File: config.mk
export PLATFORM = ihp-sg13g2
export DESIGN_NAME = piso_serial_tx
export DESIGN_NICKNAME = d
export VERILOG_FILES = /design/src/rtl/piso_serial_tx.sv
export SDC_FILE = /design/constraint.sdc
export NUM_CORES = 1
export LEC_CHECK = 0
export BUFFER_PORTS_ARGS = -buffer_cell sg13g2_buf_1
export CORE_AREA = 20 20 83 86
export CTS_BUF_LIST = sg13g2_buf_2 sg13g2_buf_4 sg13g2_buf_8
export DETAILED_ROUTE_END_ITERATION = 7
export DIE_AREA = 0 0 103 106
export PLACE_DENSITY_LB_ADDON = 0.3
export SETUP_SLACK_MARGIN = 0.15
export SYNTH_ARGS = -nofsm -noshare
export SYNTH_HDL_FRONTEND = slang
export SYNTH_SLANG_ARGS = --single-unit
File: constraint.sdc
create_clock -name clk_2 -period 1 [get_ports clk_2]
set_input_delay 0.25 -clock clk_2 [delete_from_list [all_inputs] [get_ports clk_2]]
set_output_delay 0.25 -clock clk_2 [all_outputs]
set_load 0.005 [all_outputs]
File: src/rtl/piso_serial_tx.sv
//======================================================================
// Module      : piso_serial_tx
// Description : Parallel-in, serial-out framed transmitter (start, LSB-first
//               data, optional even parity, stop) with a valid/ready load.
// Revision    : 1.0 - initial release
//======================================================================
`default_nettype none

module piso_serial_tx #(
    parameter int NBITS_DATA = 4,
    parameter int BIT_CYCLES = 1,
    parameter int PARITY_EN  = 1
) (
    input  logic                          clk_2,
    input  logic                          reset,
    input  logic [NBITS_DATA-1:0]         data_in_parallel,
    input  logic                          load,
    output logic                          ready,
    output logic                          busy,
    output logic                          serial_out,
    output logic                          done,
    output logic [$clog2(NBITS_DATA)-1:0] bit_index
);

    localparam int CW = (BIT_CYCLES > 1) ? $clog2(BIT_CYCLES) : 1;
    localparam int IW = $clog2(NBITS_DATA);

    localparam logic [CW-1:0] c_CNT_LAST = CW'(BIT_CYCLES - 1);
    localparam logic [IW-1:0] c_IDX_LAST = IW'(NBITS_DATA - 1);

    localparam logic [2:0] c_IDLE   = 3'd0;
    localparam logic [2:0] c_START  = 3'd1;
    localparam logic [2:0] c_DATA   = 3'd2;
    localparam logic [2:0] c_PARITY = 3'd3;
    localparam logic [2:0] c_STOP   = 3'd4;

    logic [2:0]            r_state;
    logic [CW-1:0]         r_cnt;
    logic [NBITS_DATA-1:0] r_shift;
    logic                  r_par;
    logic [IW-1:0]         r_idx;
    logic                  r_serial;
    logic                  r_done;

    logic [2:0]            w_state_nxt;
    logic [CW-1:0]         w_cnt_nxt;
    logic [NBITS_DATA-1:0] w_shift_nxt;
    logic                  w_par_nxt;
    logic [IW-1:0]         w_idx_nxt;
    logic                  w_done_nxt;
    logic                  w_serial_nxt;
    logic                  w_bit_end;

    assign w_bit_end = (r_cnt == c_CNT_LAST);

    always_comb begin
        w_state_nxt = r_state;
        w_cnt_nxt   = r_cnt;
        w_shift_nxt = r_shift;
        w_par_nxt   = r_par;
        w_idx_nxt   = r_idx;
        w_done_nxt  = 1'b0;
        case (r_state)
            c_IDLE: begin
                w_cnt_nxt = '0;
                w_idx_nxt = '0;
                if (load) begin
                    w_shift_nxt = data_in_parallel;
                    w_par_nxt   = ^data_in_parallel;
                    w_state_nxt = c_START;
                end
            end
            c_START: begin
                if (w_bit_end) begin
                    w_cnt_nxt   = '0;
                    w_state_nxt = c_DATA;
                end else begin
                    w_cnt_nxt = r_cnt + CW'(1);
                end
            end
            c_DATA: begin
                if (w_bit_end) begin
                    w_cnt_nxt   = '0;
                    w_shift_nxt = r_shift >> 1;
                    if (r_idx == c_IDX_LAST) begin
                        w_idx_nxt   = '0;
                        w_state_nxt = (PARITY_EN != 0) ? c_PARITY : c_STOP;
                    end else begin
                        w_idx_nxt = r_idx + IW'(1);
                    end
                end else begin
                    w_cnt_nxt = r_cnt + CW'(1);
                end
            end
            c_PARITY: begin
                if (w_bit_end) begin
                    w_cnt_nxt   = '0;
                    w_state_nxt = c_STOP;
                end else begin
                    w_cnt_nxt = r_cnt + CW'(1);
                end
            end
            c_STOP: begin
                if (w_bit_end) begin
                    w_cnt_nxt   = '0;
                    w_state_nxt = c_IDLE;
                    w_done_nxt  = 1'b1;
                end else begin
                    w_cnt_nxt = r_cnt + CW'(1);
                end
            end
            default: begin
                w_cnt_nxt   = '0;
                w_idx_nxt   = '0;
                w_state_nxt = c_IDLE;
            end
        endcase
    end

    // The line level is decoded from the next state so the flop already holds
    // the start bit in the cycle right after the accepting edge.
    always_comb begin
        w_serial_nxt = 1'b1;
        case (w_state_nxt)
            c_START:  w_serial_nxt = 1'b0;
            c_DATA:   w_serial_nxt = w_shift_nxt[0];
            c_PARITY: w_serial_nxt = w_par_nxt;
            default:  w_serial_nxt = 1'b1;
        endcase
    end

    always_ff @(posedge clk_2 or posedge reset) begin
        if (reset) begin
            r_state  <= c_IDLE;
            r_cnt    <= '0;
            r_shift  <= '0;
            r_par    <= 1'b0;
            r_idx    <= '0;
            r_serial <= 1'b1;
            r_done   <= 1'b0;
        end else begin
            r_state  <= w_state_nxt;
            r_cnt    <= w_cnt_nxt;
            r_shift  <= w_shift_nxt;
            r_par    <= w_par_nxt;
            r_idx    <= w_idx_nxt;
            r_serial <= w_serial_nxt;
            r_done   <= w_done_nxt;
        end
    end

    assign ready      = (r_state == c_IDLE);
    assign busy       = ~ready;
    assign serial_out = r_serial;
    assign done       = r_done;
    assign bit_index  = r_idx;

endmodule

`default_nettype wire

File: ihp-sg13g2_excerpts/config.mk
# Some lines of ihp-sg13g2/config.mk
# The design's config.mk overrides what is set with ?=.
export DONT_USE_CELLS += \
sg13g2_lgcp_1 \
sg13g2_sighold \
sg13g2_slgcp_1 \
sg13g2_dfrbp_2
export IO_PLACER_V ?= Metal2
export IO_PLACER_H ?= Metal3
export MIN_ROUTING_LAYER    ?= Metal2
export MAX_ROUTING_LAYER    ?= Metal5
File: ihp-sg13g2_excerpts/tech.lef
# Some lines of ihp-sg13g2/lef/sg13g2_tech.lef
LAYER Metal2
  TYPE ROUTING ;
  DIRECTION VERTICAL ;
  PITCH 0.48 ;
  WIDTH 0.20 ;
END Metal2
LAYER Metal3
  TYPE ROUTING ;
  DIRECTION HORIZONTAL ;
  PITCH 0.42 ;
  WIDTH 0.20 ;
END Metal3
LAYER Metal4
  TYPE ROUTING ;
  DIRECTION VERTICAL ;
  PITCH 0.48 ;
  WIDTH 0.20 ;
END Metal4
LAYER Metal5
  TYPE ROUTING ;
  DIRECTION HORIZONTAL ;
  PITCH 0.42 ;
  WIDTH 0.20 ;
END Metal5
# Some lines of ihp-sg13g2/lef/sg13g2_stdcell.lef
SITE CoreSite
  CLASS CORE ;
  SIZE 0.48 BY 3.78 ;
END CoreSite
File: ihp-sg13g2_excerpts/setRC.tcl
# Some lines of ihp-sg13g2/setRC.tcl
# Resistance in kohm and capacitance in pF, per um of wire. Final timing uses extracted values instead.
set_layer_rc -layer Metal2 -resistance 2.53519E-03 -capacitance 1.69121E-04
set_layer_rc -layer Metal3 -resistance 1.54329E-03 -capacitance 1.82832E-04
set_layer_rc -layer Metal4 -resistance 6.31424E-04 -capacitance 1.66454E-04
set_layer_rc -layer Metal5 -resistance 6.84051E-04 -capacitance 8.57431E-05
set_wire_rc -signal -resistance 2.07259E-03 -capacitance 1.73072E-04
set_wire_rc -clock -resistance 2.48603E-03 -capacitance 1.44812E-04
File: ihp-sg13g2_excerpts/cells.lib
/* Excerpt of the cell library that the flow read, with its values unchanged. It holds, for a
   selection of cell families, the type with the most total area after synthesis of run 1. It also
   covers part of the worst setup path after synthesis of run 1. Delay tables are given for some
   arcs of that path. Where several tables fit an arc's edges, the slowest sets its delay; tables
   that set no delay on this path are left out. Further tables are examples, with their first few
   index points only. Everything else is left out. */
/* ihp-sg13g2/lib/sg13g2_stdcell_typ_1p20V_25C.lib */
library (sg13g2_stdcell_typ_1p20V_25C) {
  delay_model : table_lookup;
  capacitive_load_unit (1,pf);
  leakage_power_unit : "1pW";
  time_unit : "1ns";
  voltage_unit : "1V";
  nom_temperature : 25;
  nom_voltage : 1.2;
  operating_conditions (sg13g2_stdcell_typ_1p20V_25C) {
    process : 1;
    temperature : 25;
    voltage : 1.2;
  }
  lu_table_template (TIMING_DELAY_7x7ds1) {
    variable_1 : input_net_transition;
    variable_2 : total_output_net_capacitance;
  }
  power_lut_template (passive_POWER_7x1ds1) {
    variable_1 : input_transition_time;
  }
  cell (sg13g2_and3_1) {
    area : 12.7008;
    cell_leakage_power : 146.662;
    pin (X) {
      direction : "output";
      function : "(A*B*C)";
    }
    pin (A) {
      direction : "input";
      capacitance : 0.00253572;
    }
    pin (B) {
      direction : "input";
      capacitance : 0.00251441;
    }
    pin (C) {
      direction : "input";
      capacitance : 0.00252248;
    }
  }
  cell (sg13g2_dfrbpq_1) {
    area : 48.9888;
    cell_leakage_power : 510.516;
    pin (Q) {
      direction : "output";
      function : "IQ";
      timing () {
        related_pin : "CLK";
        timing_sense : non_unate;
        timing_type : rising_edge;
        cell_fall (TIMING_DELAY_7x7ds1) {
          index_1 ("0.0186, 0.0966, 0.174, 0.3294, 0.6408, 1.263, 2.5074");
          index_2 ("0.001, 0.0234, 0.039, 0.0648, 0.108, 0.18, 0.3");
          values ( \
            "0.154285, 0.209118, 0.243731, 0.300859, 0.396453, 0.555453, 0.820278", \
            "0.191894, 0.246853, 0.281603, 0.338701, 0.434144, 0.593605, 0.857955", \
            "0.217177, 0.272107, 0.306819, 0.363899, 0.459339, 0.618299, 0.883161", \
            "0.253708, 0.308658, 0.343414, 0.400468, 0.495945, 0.654813, 0.919667", \
            "0.304544, 0.359502, 0.394272, 0.451322, 0.546755, 0.705678, 0.97054", \
            "0.373717, 0.428682, 0.463415, 0.520528, 0.615938, 0.774976, 1.03977", \
            "0.460282, 0.51517, 0.549932, 0.607023, 0.702482, 0.861511, 1.12629" \
          );
        }
      }
    }
    pin (CLK) {
      direction : "input";
      capacitance : 0.00276968;
      internal_power () {
        rise_power (passive_POWER_7x1ds1) {
          index_1 ("0.0186, 0.0966");
          values ( \
            "0.0110468, 0.0106605" \
          );
        }
      }
    }
    pin (D) {
      direction : "input";
      capacitance : 0.00141962;
    }
    pin (RESET_B) {
      direction : "input";
      capacitance : 0.00508666;
    }
    ff (IQ,IQN) {
      clear : "RESET_B'";
      clocked_on : "CLK";
      next_state : "D";
    }
  }
  cell (sg13g2_inv_1) {
    area : 5.4432;
    cell_leakage_power : 63.0032;
    pin (Y) {
      direction : "output";
      function : "!(A)";
    }
    pin (A) {
      direction : "input";
      capacitance : 0.00286745;
    }
  }
  cell (sg13g2_mux2_1) {
    area : 18.144;
    pin (X) {
      direction : "output";
      function : "(!S*A0)+(S*A1)";
      timing () {
        related_pin : "S";
        timing_sense : negative_unate;
        timing_type : combinational;
        when : "(A0 * !A1)";
        cell_fall (TIMING_DELAY_7x7ds1) {
          index_1 ("0.0186, 0.0966, 0.174, 0.3294, 0.6408, 1.263, 2.5074");
          index_2 ("0.001, 0.0234, 0.039, 0.0648, 0.108, 0.18, 0.3");
          values ( \
            "0.138607, 0.204684, 0.240811, 0.299048, 0.395457, 0.555442, 0.821987", \
            "0.171992, 0.237997, 0.274246, 0.332492, 0.428918, 0.58914, 0.855724", \
            "0.193266, 0.259153, 0.295551, 0.353757, 0.450214, 0.610351, 0.876965", \
            "0.223782, 0.289763, 0.326061, 0.384371, 0.480781, 0.640974, 0.90745", \
            "0.268417, 0.334422, 0.370815, 0.429111, 0.525507, 0.685743, 0.952196", \
            "0.330238, 0.396961, 0.433315, 0.491585, 0.588106, 0.748273, 1.01484", \
            "0.412935, 0.481315, 0.517845, 0.576458, 0.672935, 0.833431, 1.0999" \
          );
        }
      }
    }
    pin (A0) {
      direction : "input";
      capacitance : 0.00278055;
    }
    pin (A1) {
      direction : "input";
      capacitance : 0.00288461;
    }
    pin (S) {
      direction : "input";
      capacitance : 0.00505031;
    }
  }
}
### After elaboration in Yosys (flattened, before gate mapping)

Index checks and enable logic that the tools add are counted.

| operators by class | value |
|---|---|
| add/sub/neg operators | 2 |
| mux-type cells | 20 |
| equal/unequal tests | 10 |
| bitwise gates (word level) | 2 |
| reduce and logical (&&, ||, !) cells | 7 |

Operator list:

| operator | number |
|---|---|
| $mux 3 | 6 |
| $pmux 3 s5 | 1 |
| $eq 3x2->1 const B | 4 |
| $mux 4 | 2 |
| $pmux 4 s2 | 1 |
| $eq 3x1->1 const B | 2 |
| $mux 1 | 6 |
| $mux 2 | 2 |
| $ne 2x2->1 const B | 2 |
| $pmux 2 s2 | 1 |
| $reduce_or 4->1 | 1 |
| $reduce_xor 4->1 | 1 |
| $eq 3x3->1 const B | 1 |
| $logic_not 3->1 | 1 |
| $pmux 1 s3 | 1 |
| $reduce_and 3->1 | 1 |
| $reduce_or 3->1 | 1 |
| $add 2x1->2 const B | 1 |
| $eq 2x2->1 const B | 1 |
| $not 1->1 | 2 |
| $reduce_and 2->1 | 1 |
| $reduce_bool 2->1 | 1 |
| $add 1x1->1 const B | 1 |

| storage, ports and cells | value |
|---|---|
| bits in registers | 13 |
| input bits | 7 |
| output and inout port bits | 6 |

### Depth between registers and ports, before layout

Gate-level depths: netlist of run 1.

| depth | value |
|---|---|
| depth after elaboration | 6 |
| depth in mapped cells | 4 |
| depth with buffers taken out | 3 |

### Worst setup path before layout of run 1

OpenSTA, ideal clock, no wires.

| timing | value |
|---|---|
| kind | register to register |
| from | register r_state[1] |
| to | register r_shift[3] |
| data required time | 0.878 ns |
| library setup time | 0.122 ns |
| arrival | 0.753 ns |
| slack | 0.125 ns |
| cell stages (with the launch flop) | 5 |
| cell sequence | dfrbpq_1 buf_8 nor3_2 and2_2 mux2_1 |

| on the way | value |
|---|---|
| cells in the longest elaborated chain, start to end | 3 |
| elaborated cells between the ends (all ways) | 7 |
| those cells by class | eq/ne: 3; mux: 1; reduce/logical: 3 |

Ends and longest elaborated chain:

| item | line | text |
|---|---|---|
| start: declaration | 37 | `logic [2:0] r_state;` |
| start signal: assignment | 134 | `r_state <= c_IDLE;` |
| start signal: assignment | 142 | `r_state <= w_state_nxt;` |
| $logic_not 3->1 * | - |  |
| named net ready | 18 | `output logic ready,` |
| $ne 2x2->1 (no line) or $reduce_bool 2->1 (tied branches) | - |  |
| $reduce_and 3->1 (no line) | - |  |
| end signal: assignment | 144 | `r_shift <= w_shift_nxt;` |
| end: declaration | 39 | `logic [NBITS_DATA-1:0] r_shift;` |

The timed path passes the listed nets; every way through them passes the cells marked *.
A chain may end at the register's enable or synchronous reset.

### Worst setup path after layout of run 1

| timing | value |
|---|---|
| from | register r_state[0] |
| to | output port busy |

| on the way | value |
|---|---|
| cells in the longest elaborated chain, start to end | 2 |

Ends and longest elaborated chain:

| item | line | text |
|---|---|---|
| $logic_not 3->1 | 152 | `assign ready = (r_state == c_IDLE);` |
| $not 1->1 | 153 | `assign busy = ~ready;` |
| end: declaration | 19 | `output logic busy,` |

Every way passes these cells.

### The excerpt's cells in the synthesized netlist of run 1

Cells by type:

| cell type | number | total area (um2) |
|---|---|---|
| dfrbpq_1 | 12 | 587.9 |
| and3_1 | 5 | 63.5 |
| inv_1 | 10 | 54.4 |
| mux2_1 | 3 | 54.4 |
| other types (20) | 41 | 440.9 |
| total | 71 | 1201.1 |

### Cell delays on the worst setup path before layout of run 1

OpenSTA, ideal clock, no wires.

| start of the path | value |
|---|---|
| kind | register to register |
| launch clock arrival | 0.0000 ns |

Arc by arc:

| cell type | arc | transitions | input slew (ns) | load capacitance (pF) | cell delay (ns) | arrival at the output (ns) |
|---|---|---|---|---|---|---|
| dfrbpq_1 | CLK->Q | rise->fall | 0.0000 | 0.0084 | 0.1635 | 0.1635 |
| buf_8 | A->X | fall->fall | 0.0358 | 0.0296 | 0.0813 | 0.2448 |
| nor3_2 | B->Y | fall->rise | 0.0272 | 0.0270 | 0.1839 | 0.4287 |
| and2_2 | B->X | rise->rise | 0.2028 | 0.0126 | 0.1721 | 0.6008 |
| mux2_1 | S->X | rise->fall | 0.0484 | 0.0014 | 0.1526 | 0.7534 |

| end of the path | value |
|---|---|
| arrival | 0.7534 ns |
| data required time | 0.8782 ns |
| slack | 0.1247 ns |

==> impl_metrics.ini, run 1 <==
[outcome]
status = completed

[power_and_ir_drop]
internal_power_uw = 1480
p_comb_frac = 0.441
p_sw_uw = 561
powerDensity_nw_per_um2 = 1350
p_sw_frac = 0.275
p_clk_frac = 0.075
ir_drop_mv = 8.72
seq_power_share = 0.484
leakagePower_uw = 0.146

[clock_network]
numCtsBuffers = 3
clockBufferDepth = 2
clockRootBuffer = buf_2
h-tree-depth = 1
cts.sinks = 12
clock_latency_ns = 0.17
holdBufCountCts = 0
cts_tree = done
clkTransAtPathRegs_ns = 0.06

[synthesis]
synth_top_cell_area_share = 0.489
seq_area_frac_synth = 0.489
ys.flop_type = dfrbpq_1
yosysTopAreaCell = dfrbpq_1
synth_seq_cells = 12
syn_inst = 71
syn-num-nets = 78
synth_cell_types = 24
yosys_warnings = 1
syn-cell-area_um2 = 1200
ys_top_cells_by_area = dfrbpq_1 49%, and3_1 5.3%, inv_1 4.5%
avgSynthCellArea_um2 = 16.9

[sta]
hold_violations = 0
slew_headroom = 0.944
setup-tns-final_ns = 0
hold_ws_ns = 0.294
drv_fanout = 0
setup_viol = 0
fmax_mhz = 1060
fin_crit_sh = 0.946
min_period_ns = 0.946
timing.final.ws_setup_ns = 0.0538
rsz0062_at_grt = true
worstMarginPinSlew_ns = 0.142
slew_violations = 0
fin_skew_ns = 0.00153

[floorplanning]
die_area_um2 = 10900
start_util = 0.318
core_area_um2 = 3770
tap_cells = 0
pin_count = 13
rows = 16
die_width_um = 103
die_y_um = 106

[grt]
grt_pass1_wl_um = 3610
overflow = 0
grt_max_degree = 9
grt_usage = 0.0307
antenna_found_initial = 0
grt_pass1_vias = 573

[routing]
drt_pass1_iterations = 4
wire_per_inst_um = 23.2
drtIter0Drc = 79
ant_nets = 0
drcViolationCount = 0
vias = 603
wirelength_um = 2340
vias_per_cell = 5.97

[critical_path]
crit_path_end_kind = primary output
cp-start-kind = flip-flop
critPathRequiredTime_ns = 0.75
arrival_ns = 0.70
critPathMaxFanout = 3
crit_type = reg2out

[placed_design]
hpwl_um = 1620
port_buffers = 12
place_congestion = 0.508
place_ws_ns = 0.102

[layout]
nets = 110
drive_gt1_frac = 0.248
fin_util = 0.400
syn_to_final_growth_pct = 25.7
fillers = 251
diodes = 0

[worst_hold_path]
hold_path.class = in2reg

[job]
cap_violations = 0
[what timing repair did]
item | CTS | global route
gates cloned | 0 | 0
endpoints found under the hold margin | 0 | 0
endpoints found under the setup margin | 8 | 10
setup buffers | 8 | 4
pin swaps | 1 | 4
resized for setup | 9 | 11
[cells by family (layout without fill, tap and decap cells)]
| kind of cell | Yosys count | in the layout | share of synthesized area |
|---|---|---|---|
| AOI/OAI and AO/OA | 8 | 8 | 0.0740 |
| xor gates and xnor gates | 3 | 3 | 0.0363 |
| DFF | 12 | 12 | 0.489 |
| and+or+nand+nor | 32 | 32 | 0.272 |
| muxes | 3 | 3 | 0.0453 |
| buffers and inverters | 13 | 43 | 0.0831 |
[critical path, cell delays in order, from the launching register on]
cell and delay [ns]:
dfrbpq_2 0.21, nor3_2 0.11, buf_2 0.12, inv_2 0.03
buf_2 0.07
[sequential cells by signal, summed over array words and instances, names as in the netlist]
register    cells
bit_index       2
done            1
r_par           1
r_shift         4
r_state         3
serial_out      1
[Yosys cell counts (2+ instances only)]
master	n
nor2b_1	3
nor4_1	2
nor2_1	2
nand2b_1	3
inv_1	10
nor3_1	5
dfrbpq_1	12
and3_1	5
or3_1	3
nand3_1	4
a21oi_1	2
o21ai_1	3
mux2_1	3
a221oi_1	3
xnor2_1	2
[cells in the final DEF (no fill, tap or decap), types with 2 or more instances in the layout]
cell       n
mux2_1     3
or3_1      3
nand3_1    4
inv_1      9
a21oi_1    2
o21ai_1    3
nor4_2     2
buf_1     18
nand2b_1   2
dfrbpq_1  10
xnor2_1    2
buf_2     12
and3_1     5
nor2_1     2
nor3_1     4
nor3_2     2
nor2b_1    2
buf_8      3
a221oi_1   3
dfrbpq_2   2
[metrics by stage]
step	cell area [um^2]	power, uW	std cells
6_report	1510	2040	101
4_1_cts	1420	1900	97
3_5_place_dp	1290	1600	86
5_1_grt	1510	2170	101
3_3_place_gp	1290	1600	86
2_1_floorplan	1200	1460	71
[per-layer routing]
metal / track usage / vias up / wire, um
Metal2: 0.0818 / 269 / 1190
Metal1: - / 314 / -
Metal4: 0 / 0 / 107
Metal5: 0 / - / 0
Metal3: 0.0464 / 20 / 1040
[area by class of cell]
type                    count  area [um^2]  area share
flip-flops and latches     12          591       0.392
multi-input cells          46          552       0.365
repair buffers             30          283       0.187
inverters                  10         56.2      0.0373
clock buffers               3         27.2      0.0180
[power groups by stage]
stage / sequential [uW] / combinational (uW) / clock (uW)
after floorplan: 978 / 478 / 0
after global placement: 1000 / 591 / 0
after detailed placement: 1010 / 597 / 0
after CTS: 986 / 758 / 160
after global routing: 1000 / 994 / 172
final: 989 / 900 / 154
[path summary, 6_finish.rpt]
check                      cells past startpoint  slack [ns]                 from    endpoint
max                                            4        0.05           r_state[0]        busy
min                                            2        0.29  data_in_parallel[3]  r_shift[3]
max reg2reg                                    6        0.09           r_state[0]  r_shift[2]
min reg2reg                                    1        0.33                r_par       r_par
max in group asynchronous                      3        0.42                reset  r_shift[3]
min in group asynchronous                      2        0.36                reset        done
Note: power is estimated with default switching activity, not from simulation.
==> run 2: changes to the inputs <==
CELL_PAD_IN_SITES_DETAIL_PLACEMENT = 2   (was not set)
CELL_PAD_IN_SITES_GLOBAL_PLACEMENT = 2   (was not set)
clock period = 0.8 ns   (was 1 ns; I/O delays follow)
==> run 2 against run 1 <==
Power is 34% higher. Flip-flop and latch count stayed put. Non-clock buffer count is 12 higher. Design area is 6.4% higher. Critical path depth is 2 higher. Largest power group is now combinational cells. First-iteration DRC count is 38% lower. Global-route usage is 1.1 points higher. The run now ends with setup timing unresolved. Combinational power is 47% higher. Critical path type is now reg2reg. Register-to-register slack worse by 0.22 ns. Worst setup slack worse by 0.18 ns.
==> impl_metrics.ini, run 2 (synthesis results as in run 1) <==
[clock_network]
clockRootBuffer = buf_2
holdBufCountCts = 0
clock_latency_ns = 0.17
clockBufferDepth = 2
cts.sinks = 12
cts_tree = done
h-tree-depth = 1
numCtsBuffers = 3
clkTransAtPathRegs_ns = 0.07

[floorplanning]
rows = 16
pin_count = 13
start_util = 0.318
tap_cells = 0
die_area_um2 = 10900
core_area_um2 = 3770
die_y_um = 106
die_width_um = 103

[grt]
grt_usage = 0.0419
overflow = 0
grt_max_degree = 9
antenna_found_initial = 0
grt_pass1_vias = 720
grt_pass1_wl_um = 4850

[job]
cap_violations = 0

[routing]
wirelength_um = 3050
drtIter0Drc = 49
drt_pass1_iterations = 4
drcViolationCount = 0
vias = 652
vias_per_cell = 5.77
ant_nets = 0
wire_per_inst_um = 27.0

[power_and_ir_drop]
power_uw = 2740
ir_drop_mv = 13.5
powerDensity_nw_per_um2 = 1710
leakagePower_uw = 0.140

[sta]
setup_viol = 11
slew_headroom = 0.938
timing.final.ws_setup_ns = -0.129
worstMarginPinSlew_ns = 0.156
fmax_mhz = 1080
slew_violations = 0
hold_violations = 0
fin_crit_sh = 1.16
fin_skew_ns = 0.00382
min_period_ns = 0.929
rsz0062_at_grt = true
drv_fanout = 0

[placed_design]
port_buffers = 12
place_ws_ns = -0.124
place_congestion = 0.495
dpl_cell_area_um2 = 1390
hpwl_um = 2160

[layout]
largest_reg_flops = 4
drive_gt1_frac = 0.319
final_common_cell = buf_1
syn_to_final_growth_pct = 33.7
final_cell_mix = 24 x buf_1, 18 x buf_2, 8 x inv_1, 8 x dfrbpq_1, 5 x and3_1
final_area_um2 = 1610
regMostFlops = r_shift
nets = 122
diodes = 0

[outcome]
status = complete, but fails checks
violations = setup timing

[critical_path]
critPathMaxFanout = 3
crit_type = reg2reg
cp-start-kind = flip-flop
crit_path_end_kind = flip-flop
critPathRequiredTime_ns = 0.84
arrival_ns = 0.97

[worst_hold_path]
hold_path.class = in2reg
-- run 2: cell types whose count changed in the layout (fill, tap and decap cells not counted), moves of 2 or more --
cell and delta:
buf_8 -2, buf_4 +2, dfrbpq_1 -2, buf_1 +6, buf_2 +6, dfrbpq_2 +2
-- run 2: what timing repair did --
action                                  CTS  global route
pin swaps                                 7             4
resized for setup                        23             6
endpoints found under the hold margin     0             0
setup buffers                             9             3
endpoints found under the setup margin   17            18
-- run 2: report_power, final --
part | internal [uW] | switching, uW | total (uW)
Combinational | 680 | 636 | 1320
Sequential | 1160 | 75.2 | 1230
Clock | 75.1 | 118 | 193
-- run 2: metrics by stage --
step | std cells | hold WS (ns) | utilization | TNS, ns
floorplan | 71 | 0.299 | - | -0.141
global route | 113 | 0.236 | 0.425 | -1.90
detailed placement | 98 | 0.311 | 0.369 | -0.471
global placement | 98 | 0.313 | 0.369 | -0.321
finish | 113 | 0.244 | 0.425 | -1.19
CTS | 110 | 0.244 | 0.417 | -0.741
-- run 2: worst paths after layout --
check                                    start            to  slack [ns]  depth (start not counted)
max                                 r_state[0]  bit_index[0]       -0.13                          6
min                        data_in_parallel[3]    r_shift[3]        0.24                          2
max reg2reg                         r_state[0]  bit_index[0]       -0.13                          6
min reg2reg                              r_par         r_par        0.33                          1
max in group asynchronous                reset    r_shift[0]        0.29                          3
min in group asynchronous                reset  bit_index[0]        0.34                          2
-- run 2: cell type report --
class                   instances  area, um^2
clock buffers                   3        27.2
fillers                       265        2170
inverters                      10        58.1
multi-input cells              46         562
flip-flops and latches         12         595
repair buffers                 42         363
-- run 2: per-layer routing --
metal   wire, um  up-vias  track usage  share of wire
Metal5         0        -            0              0
Metal1         -      338            -              -
Metal2      1840      302        0.120           0.60
Metal4        34        0            0          0.011
Metal3      1180       12       0.0573           0.39
-- run 2: critical path, stage by stage (launching register included) --
cell and delay (ns):
dfrbpq_2 0.21, buf_1 0.08, buf_2 0.08, nand2b_1 0.10, buf_2 0.10, mux2_1 0.13, o21ai_1 0.10
==> run 3: changes to the inputs <==
BUFFER_PORTS_ARGS = -buffer_cell sg13g2_buf_2   (was -buffer_cell sg13g2_buf_1)
==> run 3 against run 2 <==
The flow still finishes with violations (setup timing). Sequential share of layout area is 1.5 points higher. Clock skew is 0.0025 ns lower. Via count is 10% lower.
==> impl_metrics.ini, run 3 (synthesis results as in run 1) <==
[layout]
final_area_um2 = 1540
ff_latch_area_um2 = 593
final_common_cell = buf_2
drive_gt1_frac = 0.346
final_cell_mix = 21 x buf_2, 13 x buf_1, 9 x dfrbpq_1, 7 x inv_1, 5 x and3_1
largest_reg_flops = 4
diodes = 0
regMostFlops = r_shift
fin_util = 0.407
syn_to_final_growth_pct = 27.9
nets = 113
multi_input_area_um2 = 552
fillers = 261

[job]
cap_violations = 0

[routing]
vias_per_cell = 5.63
metal4_wirelength_um = 0
wire_per_inst_um = 23.9
metal2Wirelength_um = 1350
drtIter0Drc = 28
ant_nets = 0
vias = 585
wl_metal3_um = 1150
drt_pass1_iterations = 4
wirelength_um = 2490
drcViolationCount = 0

[worst_hold_path]
hold_path.class = in2reg
hold_depth = 2
min_to = r_shift[3]
hp-start = data_in_parallel[3]

[floorplanning]
core_area_um2 = 3770
tap_cells = 0
die_width_um = 103
die_area_um2 = 10900
rows = 16
pin_count = 13
die_y_um = 106
start_util = 0.318

[critical_path]
rr_worst_depth = 5
cp-start-kind = flip-flop
critPathRequiredTime_ns = 0.60
critPathMaxFanout = 3
timing.rr.start = r_state[0]
crit_type = reg2out
r2r-end = r_par
arrival_ns = 0.68
crit_path_end_kind = primary output
r2r_slack_ns = -0.07

[clock_network]
clkTransAtPathRegs_ns = 0.07
clockRootBuffer = buf_2
clockBufferDepth = 2
numCtsBuffers = 3
clock_latency_ns = 0.17
cts.sinks = 12
cts_tree = done
holdBufCountCts = 0
h-tree-depth = 1

[sta]
timing.final.ws_setup_ns = -0.0781
hold_ws_ns = 0.228
drv_fanout = 0
slew_headroom = 0.916
fin_skew_ns = 0.00132
fmax_mhz = 1140
min_period_ns = 0.878
setup_viol = 11
worstMarginPinSlew_ns = 0.211
slew_violations = 0
rsz0062_at_grt = true
setup-tns-final_ns = -0.583
hold_violations = 0
fin_crit_sh = 1.10

[grt]
grt_pass1_vias = 671
antenna_found_initial = 0
grt_max_degree = 9
grt_pass1_wl_um = 4070
grt_usage = 0.0346
overflow = 0

[power_and_ir_drop]
ir_drop_mv = 8.13
leakagePower_uw = 0.144
powerDensity_nw_per_um2 = 1660

[placed_design]
port_buffers = 12
place_congestion = 0.494
hpwl_um = 1950
place_ws_ns = -0.0696
dpl_cell_area_um2 = 1390

[outcome]
violations = setup timing
status = complete, but fails checks
[run 3: worst max path at each step]
stage                           from          to
after floorplan           r_state[0]  r_shift[3]
after global routing      r_state[1]        busy
after detailed placement  r_state[1]  r_shift[0]
final                     r_state[0]        busy
after global placement    r_state[0]  r_shift[1]
after CTS                 r_state[0]        busy
[run 3: stage by stage]
step                instances  total power (uW)
floorplan                  71              1830
global route              104              2720
detailed placement         93              2170
CTS                       103              2520
global placement           93              2140
finish                    104              2560
[run 3: layout make-up]
| type | instances | share of cell area |
|---|---|---|
| Timing Repair Buffer | 33 | 0.198 |
| Multi-Input combinational cell | 46 | 0.359 |
| Clock buffer | 3 | 0.0177 |
| Inverter | 10 | 0.0390 |
| Sequential cell | 12 | 0.386 |
[run 3: critical path: stages (launching register included)]
cell	delay [ns]
dfrbpq_2	0.20
nor3_2	0.10
buf_2	0.11
inv_2	0.03
buf_2	0.07
[run 3: layer usage]
layer   track usage  vias up  share of wire
Metal1            -      317              -
Metal5            0        -              0
Metal4            0        0              0
Metal2       0.0860      268           0.54
Metal3       0.0566        0           0.46
[run 3: power breakdown]
group	internal (uW)	total [uW]	switching [uW]
registers	1150	1240	86.8
logic	611	1120	512
clock network	75.1	194	119
total	1840	2560	718
[run 3: what timing repair did]
item                                    CTS  global route
pin swaps                                 1             0
setup buffers                             7             1
gates cloned                              0             0
resized for setup                        12             6
endpoints found under the setup margin   16            18
